--- src/rtl/alu_spare_remap_pkg.sv ---
// Shared definitions for the spare-remapping ALU bank: op encodings, lane states,
// scrub vector and the spare allocator.
package alu_spare_pkg;

    localparam logic [2:0] OP_ADD = 3'b000;
    localparam logic [2:0] OP_SUB = 3'b001;
    localparam logic [2:0] OP_AND = 3'b010;
    localparam logic [2:0] OP_OR  = 3'b011;
    localparam logic [2:0] OP_SLT = 3'b101;

    typedef enum logic [1:0] {
        LANE_NORMAL = 2'd0,
        LANE_REPLAY = 2'd1,
        LANE_DEAD   = 2'd2
    } lane_state_e;

    localparam logic [31:0] SCRUB_A   = 32'h5A5A5A5A;
    localparam logic [31:0] SCRUB_B   = 32'h0F0F0F0F;
    localparam logic [31:0] SCRUB_EXP = 32'h69696969;

    localparam int MAX_UNITS = 32;

    // Lowest set bit of the free mask, or -1 when no unit is free.
    function automatic int alloc_lowest_free(input logic [MAX_UNITS-1:0] free_mask);
        int pick;
        pick = -1;
        for (int p = MAX_UNITS - 1; p >= 0; p--) begin
            if (free_mask[p]) begin
                pick = p;
            end
        end
        return pick;
    endfunction

endpackage

--- src/rtl/alu_spare_remap_alu_unit.sv ---
// One combinational physical ALU; unknown op codes produce zero.
module alu_unit
    import alu_spare_pkg::*;
#(
    parameter int DATA_W = 32
) (
    input  logic [2:0]        op,
    input  logic [DATA_W-1:0] a,
    input  logic [DATA_W-1:0] b,
    output logic [DATA_W-1:0] y
);

    always_comb begin
        y = '0;
        case (op)
            OP_ADD:  y = a + b;
            OP_SUB:  y = a - b;
            OP_AND:  y = a & b;
            OP_OR:   y = a | b;
            OP_SLT:  y = {{(DATA_W-1){1'b0}}, ($signed(a) < $signed(b))};
            default: y = '0;
        endcase
    end

endmodule

--- src/rtl/alu_spare_remap.sv ---
// Fault-tolerant ALU bank: LANES logical lanes remapped onto LANES+SPARES physical ALUs,
// faulted ops replayed on a spare. Define ALU_SPARE_SCRUB_EN for periodic spare scrubbing.
module alu_spare_remap
    import alu_spare_pkg::*;
#(
    parameter int DATA_W = 32,
    parameter int LANES  = 2,
    parameter int SPARES = 2,
    localparam int PHYS  = LANES + SPARES,
    localparam int IDX_W = $clog2(PHYS)
) (
    input  logic                    clk,
    input  logic                    rst,
    input  logic [LANES-1:0]        in_valid,
    output logic [LANES-1:0]        in_ready,
    input  logic [LANES*3-1:0]      in_op,
    input  logic [LANES*DATA_W-1:0] in_a,
    input  logic [LANES*DATA_W-1:0] in_b,
    input  logic [PHYS-1:0]         fault_in,
    input  logic                    fault_clr,
    output logic [LANES-1:0]        res_valid,
    output logic [LANES*DATA_W-1:0] res_data,
    output logic [LANES-1:0]        res_err,
    output logic [PHYS-1:0]         fault_map,
    output logic [LANES*IDX_W-1:0]  lane_map,
    output logic [LANES-1:0]        lane_dead,
    output logic [IDX_W:0]          spares_left,
    output logic                    hardware_fault_flag
);

    localparam logic [PHYS-1:0] ALLOC_RST = PHYS'((1 << LANES) - 1);

    lane_state_e       state_q   [LANES];
    lane_state_e       state_d   [LANES];
    logic [IDX_W-1:0]  map_q     [LANES];
    logic [IDX_W-1:0]  map_d     [LANES];
    logic [2:0]        buf_op_q  [LANES];
    logic [2:0]        buf_op_d  [LANES];
    logic [DATA_W-1:0] buf_a_q   [LANES];
    logic [DATA_W-1:0] buf_a_d   [LANES];
    logic [DATA_W-1:0] buf_b_q   [LANES];
    logic [DATA_W-1:0] buf_b_d   [LANES];
    logic [DATA_W-1:0] res_data_q[LANES];
    logic [DATA_W-1:0] res_data_d[LANES];

    logic [PHYS-1:0]  fault_q, fault_d;
    logic [PHYS-1:0]  alloc_q, alloc_d;
    logic [LANES-1:0] res_valid_q, res_valid_d;
    logic [LANES-1:0] res_err_q, res_err_d;
    logic [IDX_W:0]   spares_q, spares_d;
    logic             hw_flag_q, hw_flag_d;
    logic             clr_pend_q, clr_pend_d;

    logic [LANES-1:0]  exec;
    logic [LANES-1:0]  hit;
    logic [2:0]        l_op [LANES];
    logic [DATA_W-1:0] l_a  [LANES];
    logic [DATA_W-1:0] l_b  [LANES];
    logic [2:0]        u_op [PHYS];
    logic [DATA_W-1:0] u_a  [PHYS];
    logic [DATA_W-1:0] u_b  [PHYS];
    logic [DATA_W-1:0] u_res[PHYS];

    // A lane executes either a fresh issue or its buffered replay on lane_map[i].
    always_comb begin
        for (int i = 0; i < LANES; i++) begin
            exec[i] = (state_q[i] == LANE_NORMAL && in_valid[i]) || (state_q[i] == LANE_REPLAY);
            if (state_q[i] == LANE_REPLAY) begin
                l_op[i] = buf_op_q[i];
                l_a[i]  = buf_a_q[i];
                l_b[i]  = buf_b_q[i];
            end else begin
                l_op[i] = in_op[i*3 +: 3];
                l_a[i]  = in_a[i*DATA_W +: DATA_W];
                l_b[i]  = in_b[i*DATA_W +: DATA_W];
            end
            hit[i] = exec[i] && fault_in[map_q[i]];
        end
    end

`ifdef ALU_SPARE_SCRUB_EN
    logic [7:0]       scrub_cnt_q, scrub_cnt_d;
    logic             scrub_go;
    logic [IDX_W-1:0] scrub_idx;
    int               scrub_pick;

    // Scrub only in periods where no lane is reallocating.
    always_comb begin
        scrub_cnt_d = scrub_cnt_q + 8'd1;
        scrub_pick  = alloc_lowest_free(MAX_UNITS'(~fault_q & ~alloc_q));
        scrub_go    = (scrub_cnt_q == 8'hFF) && (hit == '0) && (scrub_pick >= 0);
        scrub_idx   = IDX_W'(scrub_pick);
    end

    always_ff @(posedge clk) begin
        if (rst) begin
            scrub_cnt_q <= '0;
        end else begin
            scrub_cnt_q <= scrub_cnt_d;
        end
    end
`endif

    always_comb begin
        for (int p = 0; p < PHYS; p++) begin
            u_op[p] = OP_ADD;
            u_a[p]  = '0;
            u_b[p]  = '0;
        end
        for (int i = 0; i < LANES; i++) begin
            if (exec[i]) begin
                u_op[map_q[i]] = l_op[i];
                u_a[map_q[i]]  = l_a[i];
                u_b[map_q[i]]  = l_b[i];
            end
        end
`ifdef ALU_SPARE_SCRUB_EN
        if (scrub_go) begin
            u_op[scrub_idx] = OP_ADD;
            u_a[scrub_idx]  = DATA_W'(SCRUB_A);
            u_b[scrub_idx]  = DATA_W'(SCRUB_B);
        end
`endif
    end

    for (genvar p = 0; p < PHYS; p++) begin : g_unit
        alu_unit #(.DATA_W(DATA_W)) u_alu (
            .op(u_op[p]),
            .a (u_a[p]),
            .b (u_b[p]),
            .y (u_res[p])
        );
    end

    always_comb begin
        logic [PHYS-1:0] free;
        logic            replay_any;
        logic            clr_req;
        int              pick;

        fault_d     = fault_q;
        alloc_d     = alloc_q;
        res_valid_d = '0;
        res_err_d   = '0;
        free        = ~fault_q & ~alloc_q;
        replay_any  = 1'b0;
        pick        = -1;
        for (int i = 0; i < LANES; i++) begin
            state_d[i]    = state_q[i];
            map_d[i]      = map_q[i];
            buf_op_d[i]   = buf_op_q[i];
            buf_a_d[i]    = buf_a_q[i];
            buf_b_d[i]    = buf_b_q[i];
            res_data_d[i] = res_data_q[i];
            if (state_q[i] == LANE_REPLAY) begin
                replay_any = 1'b1;
            end
        end

        // Ascending lane order gives lower lanes the lower spares on simultaneous faults.
        for (int i = 0; i < LANES; i++) begin
            if (exec[i]) begin
                if (hit[i]) begin
                    fault_d[map_q[i]] = 1'b1;
                    buf_op_d[i]       = l_op[i];
                    buf_a_d[i]        = l_a[i];
                    buf_b_d[i]        = l_b[i];
                    pick              = alloc_lowest_free(MAX_UNITS'(free));
                    if (pick >= 0) begin
                        map_d[i]               = IDX_W'(pick);
                        alloc_d[IDX_W'(pick)]  = 1'b1;
                        free[IDX_W'(pick)]     = 1'b0;
                        state_d[i]             = LANE_REPLAY;
                    end else begin
                        state_d[i]   = LANE_DEAD;
                        res_err_d[i] = 1'b1;
                    end
                end else begin
                    res_valid_d[i] = 1'b1;
                    res_data_d[i]  = u_res[map_q[i]];
                    state_d[i]     = LANE_NORMAL;
                end
            end
        end

`ifdef ALU_SPARE_SCRUB_EN
        if (scrub_go && ((u_res[scrub_idx] != DATA_W'(SCRUB_EXP)) || fault_in[scrub_idx])) begin
            fault_d[scrub_idx] = 1'b1;
        end
`endif

        // A clear waits until no replay is in flight so no buffered op is lost.
        clr_req    = fault_clr || clr_pend_q;
        clr_pend_d = clr_req && replay_any;
        if (clr_req && !replay_any) begin
            fault_d     = '0;
            alloc_d     = ALLOC_RST;
            res_valid_d = '0;
            res_err_d   = '0;
            for (int i = 0; i < LANES; i++) begin
                state_d[i] = LANE_NORMAL;
                map_d[i]   = IDX_W'(i);
            end
        end

        spares_d = '0;
        for (int p = 0; p < PHYS; p++) begin
            spares_d = spares_d + (IDX_W+1)'(~fault_d[p] & ~alloc_d[p]);
        end
        hw_flag_d = |fault_d;
    end

    always_ff @(posedge clk) begin
        if (rst) begin
            fault_q     <= '0;
            alloc_q     <= ALLOC_RST;
            res_valid_q <= '0;
            res_err_q   <= '0;
            spares_q    <= (IDX_W+1)'(SPARES);
            hw_flag_q   <= 1'b0;
            clr_pend_q  <= 1'b0;
            for (int i = 0; i < LANES; i++) begin
                state_q[i]    <= LANE_NORMAL;
                map_q[i]      <= IDX_W'(i);
                buf_op_q[i]   <= '0;
                buf_a_q[i]    <= '0;
                buf_b_q[i]    <= '0;
                res_data_q[i] <= '0;
            end
        end else begin
            fault_q     <= fault_d;
            alloc_q     <= alloc_d;
            res_valid_q <= res_valid_d;
            res_err_q   <= res_err_d;
            spares_q    <= spares_d;
            hw_flag_q   <= hw_flag_d;
            clr_pend_q  <= clr_pend_d;
            for (int i = 0; i < LANES; i++) begin
                state_q[i]    <= state_d[i];
                map_q[i]      <= map_d[i];
                buf_op_q[i]   <= buf_op_d[i];
                buf_a_q[i]    <= buf_a_d[i];
                buf_b_q[i]    <= buf_b_d[i];
                res_data_q[i] <= res_data_d[i];
            end
        end
    end

    always_comb begin
        for (int i = 0; i < LANES; i++) begin
            in_ready[i]                    = (state_q[i] == LANE_NORMAL);
            lane_dead[i]                   = (state_q[i] == LANE_DEAD);
            lane_map[i*IDX_W +: IDX_W]     = map_q[i];
            res_data[i*DATA_W +: DATA_W]   = res_data_q[i];
        end
    end

    assign res_valid           = res_valid_q;
    assign res_err             = res_err_q;
    assign fault_map           = fault_q;
    assign spares_left         = spares_q;
    assign hardware_fault_flag = hw_flag_q;

endmodule

--- config.mk ---
export PLATFORM = ihp-sg13g2
export DESIGN_NAME = alu_spare_remap
export DESIGN_NICKNAME = d
export VERILOG_FILES = /design/src/rtl/alu_spare_remap_pkg.sv /design/src/rtl/alu_spare_remap_alu_unit.sv /design/src/rtl/alu_spare_remap.sv
export SDC_FILE = /design/constraint.sdc
export NUM_CORES = 2
export LEC_CHECK = 0
export ABC_CLOCK_PERIOD_IN_PS = 3400
export BUFFER_PORTS_ARGS = -buffer_cell sg13g2_buf_2
export CORE_ASPECT_RATIO = 1.5
export CORE_UTILIZATION = 59
export CTS_CLUSTER_SIZE = 7
export DETAILED_ROUTE_END_ITERATION = 8
export PLACE_DENSITY = 0.79
export SYNTH_ARGS = -nofsm -noshare
export SYNTH_HDL_FRONTEND = slang
export SYNTH_SLANG_ARGS = --single-unit
--- constraint.sdc ---
create_clock -name clk -period 3.4 [get_ports clk]
set_clock_uncertainty 0.15 [all_clocks]
set_input_delay 0.34 -clock clk [delete_from_list [all_inputs] [get_ports clk]]
set_output_delay 0.34 -clock clk [all_outputs]
set_load 0.05 [all_outputs]
Word-level counts from Yosys, hierarchy flattened. Memory sizes are Yosys's and may differ from the RTL's. Cells that the tools add are included.

Add/subtract/negate cells: 11. Magnitude comparators: 18. Eq/ne operators: 20. Mux-type cells: 123. Bitwise operators: 50. Reductions and logical operators: 27.

Operator list (number): $mux W32 (40); $pmux W32 S5 (4); $mux W128 (4); $and A128 B128 Y128 (2); $bwmux W128 (2); $add A32 B32 Y32 (4); $and A32 B32 Y32 (4); $bmux W32 S2 (2); $demux W32 S2 (2); $lt A32 B32 Y1 (4); $or A32 B32 Y32 (4); $sub A32 B32 Y32 (4); $mux W4 (17); $ge A32 B1 Y1 const B (2); $mux W2 (16); $mux W3 (10); $eq A3 B2 Y1 const B (8); $mux W12 (2); $not A1 Y3 (8); $or A4 B4 Y4 (4); $mux W1 (15); $and A12 B12 Y12 (1); $and A3 B3 Y3 (4); $bwmux W12 (1); 25 further kinds (85).

Register bits after elaboration: 17. Memory bits (writable): 206. Bits of input ports: 143. Output and inout port bits: 84. Logic and storage cells: 264. Memories: 6.

Memory list: buf_a_q (depth 2, bits a word 32, rd ports 2, clocked after Yosys merged registers in 0, wr ports 2, line alu_spare_remap.sv:39) `logic [DATA_W-1:0] buf_a_q [LANES];`; buf_b_q (depth 2, bits a word 32, rd ports 2, clocked after Yosys merged registers in 0, wr ports 2, line alu_spare_remap.sv:41) `logic [DATA_W-1:0] buf_b_q [LANES];`; res_data_q (depth 2, bits a word 32, rd ports 2, clocked after Yosys merged registers in 0, wr ports 2, line alu_spare_remap.sv:43) `logic [DATA_W-1:0] res_data_q[LANES];`; buf_op_q (depth 2, bits a word 3, rd ports 2, clocked after Yosys merged registers in 0, wr ports 2, line alu_spare_remap.sv:37) `logic [2:0] buf_op_q [LANES];`; map_q (depth 2, bits a word 2, rd ports 2, clocked after Yosys merged registers in 0, wr ports 2, line alu_spare_remap.sv:35) `logic [IDX_W-1:0] map_q [LANES];`; state_q (depth 2, bits a word 2, rd ports 2, clocked after Yosys merged registers in 0, wr ports 2, line alu_spare_remap.sv:33) `lane_state_e state_q [LANES];`.

Logic depth before layout (Yosys ltp).
Depth after elaboration: 37. Depth in mapped cells: 28. Depth with buffers taken out: 17.

Cells and area by module. A second synthesis with hierarchy kept.

Cells, all modules: 5396. Area total of the unflattened synthesis: 60680.0 um2.

Modules (own cells, without submodules): alu_spare_remap (instances 1, cells an instance 2018, area an instance 28585.8 um2, seq. area each 10924.5 um2); alu_unit (g_unit[0].u_alu ...) (instances 3, cells an instance 869, area an instance 8243.6 um2, seq. area each 0.0 um2); alu_unit (g_unit[3].u_alu) (instances 1, cells an instance 771, area an instance 7363.3 um2, seq. area each 0.0 um2).

Least setup slack after synthesis. OpenSTA, ideal clock, no wires.

Kind: register to register. From: memory map_q[0][1] in the netlist's numbering. To: memory res_data_q[1][29], in the netlist res_data_q[0][61]. Setup time: 120 ps. Data arrival time: 3027 ps. Data required time: 3130 ps. Setup slack: 103 ps. Stages on the path, launching flop included: 27. Buffers on the path: 9. Period minus slack after synthesis: 3297 ps. Cells stage by stage: dfrbpq_1 buf_4 nand2b_1 buf_2 or3_1 buf_4 nor2_1 buf_8 a21oi_1 a221oi_1 a221oi_1 buf_2 nor3_1 or3_1 buf_4 a22oi_1 a221oi_1 buf_2 a221oi_1 buf_2 or2_1 buf_2 a221oi_1 o21ai_1 mux2_1 a221oi_1 nand2b_1.

RTL lines (line): start, declared (alu_spare_remap.sv:35); end, declared (alu_spare_remap.sv:43).

==> run summary <==
Reg2reg setup slack -> -0.55 ns
Worst path buffer plus inverter count -> 8
Clock root buffer master -> buf_16
Clock buffer depth -> 3
Initial core utilization -> 0.595
GRT overflow -> 0
Post-Synthesis Cells -> 6024
Fin worst setup slack -> -0.546 ns
Clock Power Share -> 0.210
Largest delay share family, worst path -> compound AO/OA/AOI/OAI gates
Vias in the first global route -> 49830
Buffers added on ports -> 226
RR Startpoint -> state_q[0][2]$_SDFFE_PP0P_
Placed cell count -> 7661
Final setup violation count -> 47
Seq/Total Area, Yosys -> 0.159
RSZ-0062 raised after global routing -> true
Mux cell area share after synthesis -> 0.0940
Initial DRT Pass Iterations -> 8
CP Class -> flip-flop to flip-flop
Wirelength per Cell -> 36.4 µm
Psw -> 4.67 mW
Max frequency -> 0.253 GHz
Critical Path Slowest Stage Cell -> a221oi_1
Area Overhead vs Synth -> 28.6%
Worst hold path class -> input port to flip-flop
Fill count -> 4988
Hold path depth -> 3
Dominant cells by area after synthesis -> dfrbpq_1 16%, nand2_1 7.6%, o21ai_1 7.3%, mux2_1 7.0%, buf_1 6.2%
Critical Path Start Type -> flip-flop
CTS Buf Count -> 41
Well Taps -> 0
First-pass GRT wire length -> 395000 µm
Initial antenna violation count -> 1
Slew Limit Headroom -> 0.814
Ports -> 227
CP Data Required Time -> 3.40 ns
CP max FO -> 8
Clk sink count -> 223
Die X -> 314 µm
Worst Tran Pin Value -> 0.466 ns
Die height -> 453 µm
Pwr Density -> 143 mW/mm²
Core area -> 0.116 mm²
Mapped cell area -> 0.0688 mm²
Critical path endpoint category -> flip-flop
Logic pwr share -> 0.476
Post-detailed-routing wire length -> 290000 µm
Post-synth top area cell -> dfrbpq_1
Most used cell, CP -> a221oi_1
Clock Latency Late Sink -> 0.28 ns
Reg2Reg Depth -> 25
Synth warn -> 1
Final Max Slew Viols -> 0
Syn_area_per_cell -> 11.4 µm²
Final ANT Viol Nets -> 0
CP arrival -> 3.95 ns
Post-synth top area share -> 0.159
Layout Nets -> 8106
Via count -> 58280
Non-Filler Instances -> 7964
Distinct cell type count after synthesis -> 39
Sw Share -> 0.368
Main combinational cell family by area after synthesis -> simple AND/OR/NAND/NOR gates
CTS tree -> built
Simple-Gate Fraction of Synth Area -> 0.321
Sum Neg Setup Slack -> -17.33 ns
DRC -> 0
Worst vdd ir -> 0.00692 V
Internal power -> 8.03 mW
Post-layout min period -> 3.95 ns
Hold EP -> buf_a_q[0][23]$_SDFFE_PP0P_
Max incr delay on CP -> 0.26 ns
Htree depth -> 3
Min-Delay Startpoint -> in_a[23]
Failing checks -> negative setup slack
Flop pwr share -> 0.314
P_leak -> 2420 nW
XOR/XNOR Fraction of Synth Area -> 0.0517
R2r endpoint -> res_data_q[0][29]$_SDFFE_PP0P_
Tcrit/Tclk final -> 1.16
Total of max-cap violations -> 0
Status -> finished with violations
Die area -> 0.142 mm²
Hold Violations, Final -> 0
DR iter-0 viols -> 8617
Complex-gate fraction of the synthesized area -> 0.236
Hpwl dp -> 231000 µm
Rows -> 110
Max-fanout violation count -> 0
Share of cells above drive strength 1 -> 0.141
Largest net degree at the start of global routing -> 9
Clock-pin transition on the worst setup and hold timing paths -> 0.03 ns
GRT Total Usage -> 0.249
Synth Register Bits -> 223
Drt via density -> 7.32
Placer Congestion -> 0.736
## cell usage in the layout, fill, tap and decap left out, types with 53 or more instances in the layout
master,n
buf_16,59
nand3_1,260
nor2b_1,97
and2_1,189
buf_4,100
tiehi,223
xor2_1,106
buf_8,170
mux2_1,221
dfrbpq_1,218
nand2b_1,130
a221oi_1,145
buf_1,1761
buf_2,564
o21ai_1,555
nand2_1,688
a21oi_1,392
a21oi_2,53
a22oi_1,262
xnor2_1,139
nand4_1,74
inv_1,129
nor2_1,553
a21o_1,167
or2_1,79
nor3_1,262
## cells by family (layout without fill, tap and decap cells)
logic type | count (synthesis) | count (layout)
buffers and inverters | 1067 | 2783
DFF | 223 | 223
and+or+nand+nor | 2598 | 2598
AOI/OAI and AO/OA | 1580 | 1580
muxes | 310 | 310
other | 1 | 225
xor gates and xnor gates | 245 | 245
## per-stage QoR
| step | hold WS (ns) | power (mW) | area (µm²) | utilization | setup slack, ns |
|---|---|---|---|---|---|
| after detailed placement | 0.144 | 9.37 | 82800 | 0.715 | -0.811 |
| after global placement | 0.134 | 9.21 | 82800 | 0.715 | -0.418 |
| after CTS | 0.0344 | 12.2 | 87200 | 0.753 | -0.153 |
| after floorplan | 0.113 | 7.27 | 70500 | - | 0.103 |
| final | 0.0872 | 12.7 | 88500 | 0.765 | -0.546 |
| after global routing | 0.0421 | 13.0 | 88500 | 0.765 | -0.672 |
## worst max-delay path by stage
stage                                     startpoint                             end  slack (ns)  depth (start not counted)
after floorplan             map_q[0][1]$_SDFFE_PP0P_  res_data_q[0][61]$_SDFFE_PP0P_        0.10                         26
after global placement                   in_valid[1]  res_data_q[0][63]$_SDFFE_PP0P_       -0.42                         24
after detailed placement                 in_valid[1]  res_data_q[0][29]$_SDFFE_PP0P_       -0.81                         25
after CTS                 state_q[0][3]$_SDFFE_PP0P_  res_data_q[0][63]$_SDFFE_PP0P_       -0.15                         24
after global routing      state_q[0][2]$_SDFFE_PP0P_  res_data_q[0][29]$_SDFFE_PP0P_       -0.67                         25
final                     state_q[0][2]$_SDFFE_PP0P_  res_data_q[0][29]$_SDFFE_PP0P_       -0.55                         25
## tightest hold or removal path: cells and delay by family
family / cells / cell delay (ns)
buffers and inverters: 1 / 0.06
AOI/OAI and AO/OA: 1 / 0.05
and+or+nand+nor: 1 / 0.03
## synth_stat cells
master,n
nand2_1,717
buf_1,585
nor2_1,568
o21ai_1,555
a21oi_1,438
nor3_1,285
mux2_1,265
a22oi_1,262
nand3_1,260
dfrbpq_1,223
buf_2,204
and2_1,193
a21o_1,173
a221oi_1,145
xnor2_1,139
nand2b_1,133
inv_1,128
xor2_1,106
nor2b_1,102
buf_4,95
or2_1,79
nand4_1,74
buf_8,53
mux4_1,42
and3_1,37
nor4_1,36
nand3b_1,30
or3_1,28
or4_1,20
and4_1,15
a21oi_2,7
nor3_2,7
nor2_2,5
nor4_2,5
mux2_2,3
buf_16,2
nand2_2,2
nand2b_2,2
tiehi,1
## area by class of cell
type	count	area, µm²	area share
Multi-Input combinational cell	4733	49200	0.556
Timing Repair Buffer	2613	24200	0.273
Sequential cell	223	10900	0.123
Clock buffer	41	1860	0.0210
Tie cell	223	1620	0.0183
Inverter	128	697	0.00787
Antenna cell	2	10.9	0.000123
Clock inverter	1	5.44	0.0000615
## power groups by stage
stage | registers (mW) | clock network [mW] | logic, mW
5_1_grt | 4.00 | 2.75 | 6.28
2_1_floorplan | 4.07 | 0 | 3.21
4_1_cts | 3.97 | 2.64 | 5.57
3_5_place_dp | 3.99 | 0 | 5.37
6_report | 3.99 | 2.67 | 6.04
3_3_place_gp | 3.98 | 0 | 5.23
## registers in the layout, summed over array words and instances, names as in the netlist
| name | flops |
|---|---|
| buf_a_q | 64 |
| buf_b_q | 64 |
| res_data_q | 64 |
| buf_op_q | 6 |
| alloc_q | 4 |
| fault_map | 4 |
| map_q | 4 |
| state_q | 4 |
| spares_left | 3 |
| res_err | 2 |
| res_valid | 2 |
| clr_pend_q | 1 |
| hardware_fault_flag | 1 |
## timing repair
action,4_1_cts,5_1_grt
setup buffers,192,107
pin swaps,190,183
resized for setup,202,161
hold buffers,0,0
gates cloned,0,0
endpoints found under the setup margin,48,64
## layer usage
metal | global-route usage | routed length [µm] | vias to the layer above
Metal1 | - | - | 24583
Metal2 | 0.552 | 101000 | 25232
Metal3 | 0.329 | 103000 | 7438
Metal4 | 0.146 | 78200 | 1027
Metal5 | 0.00540 | 7420 | -
Note: power is estimated with default switching activity, not from simulation.
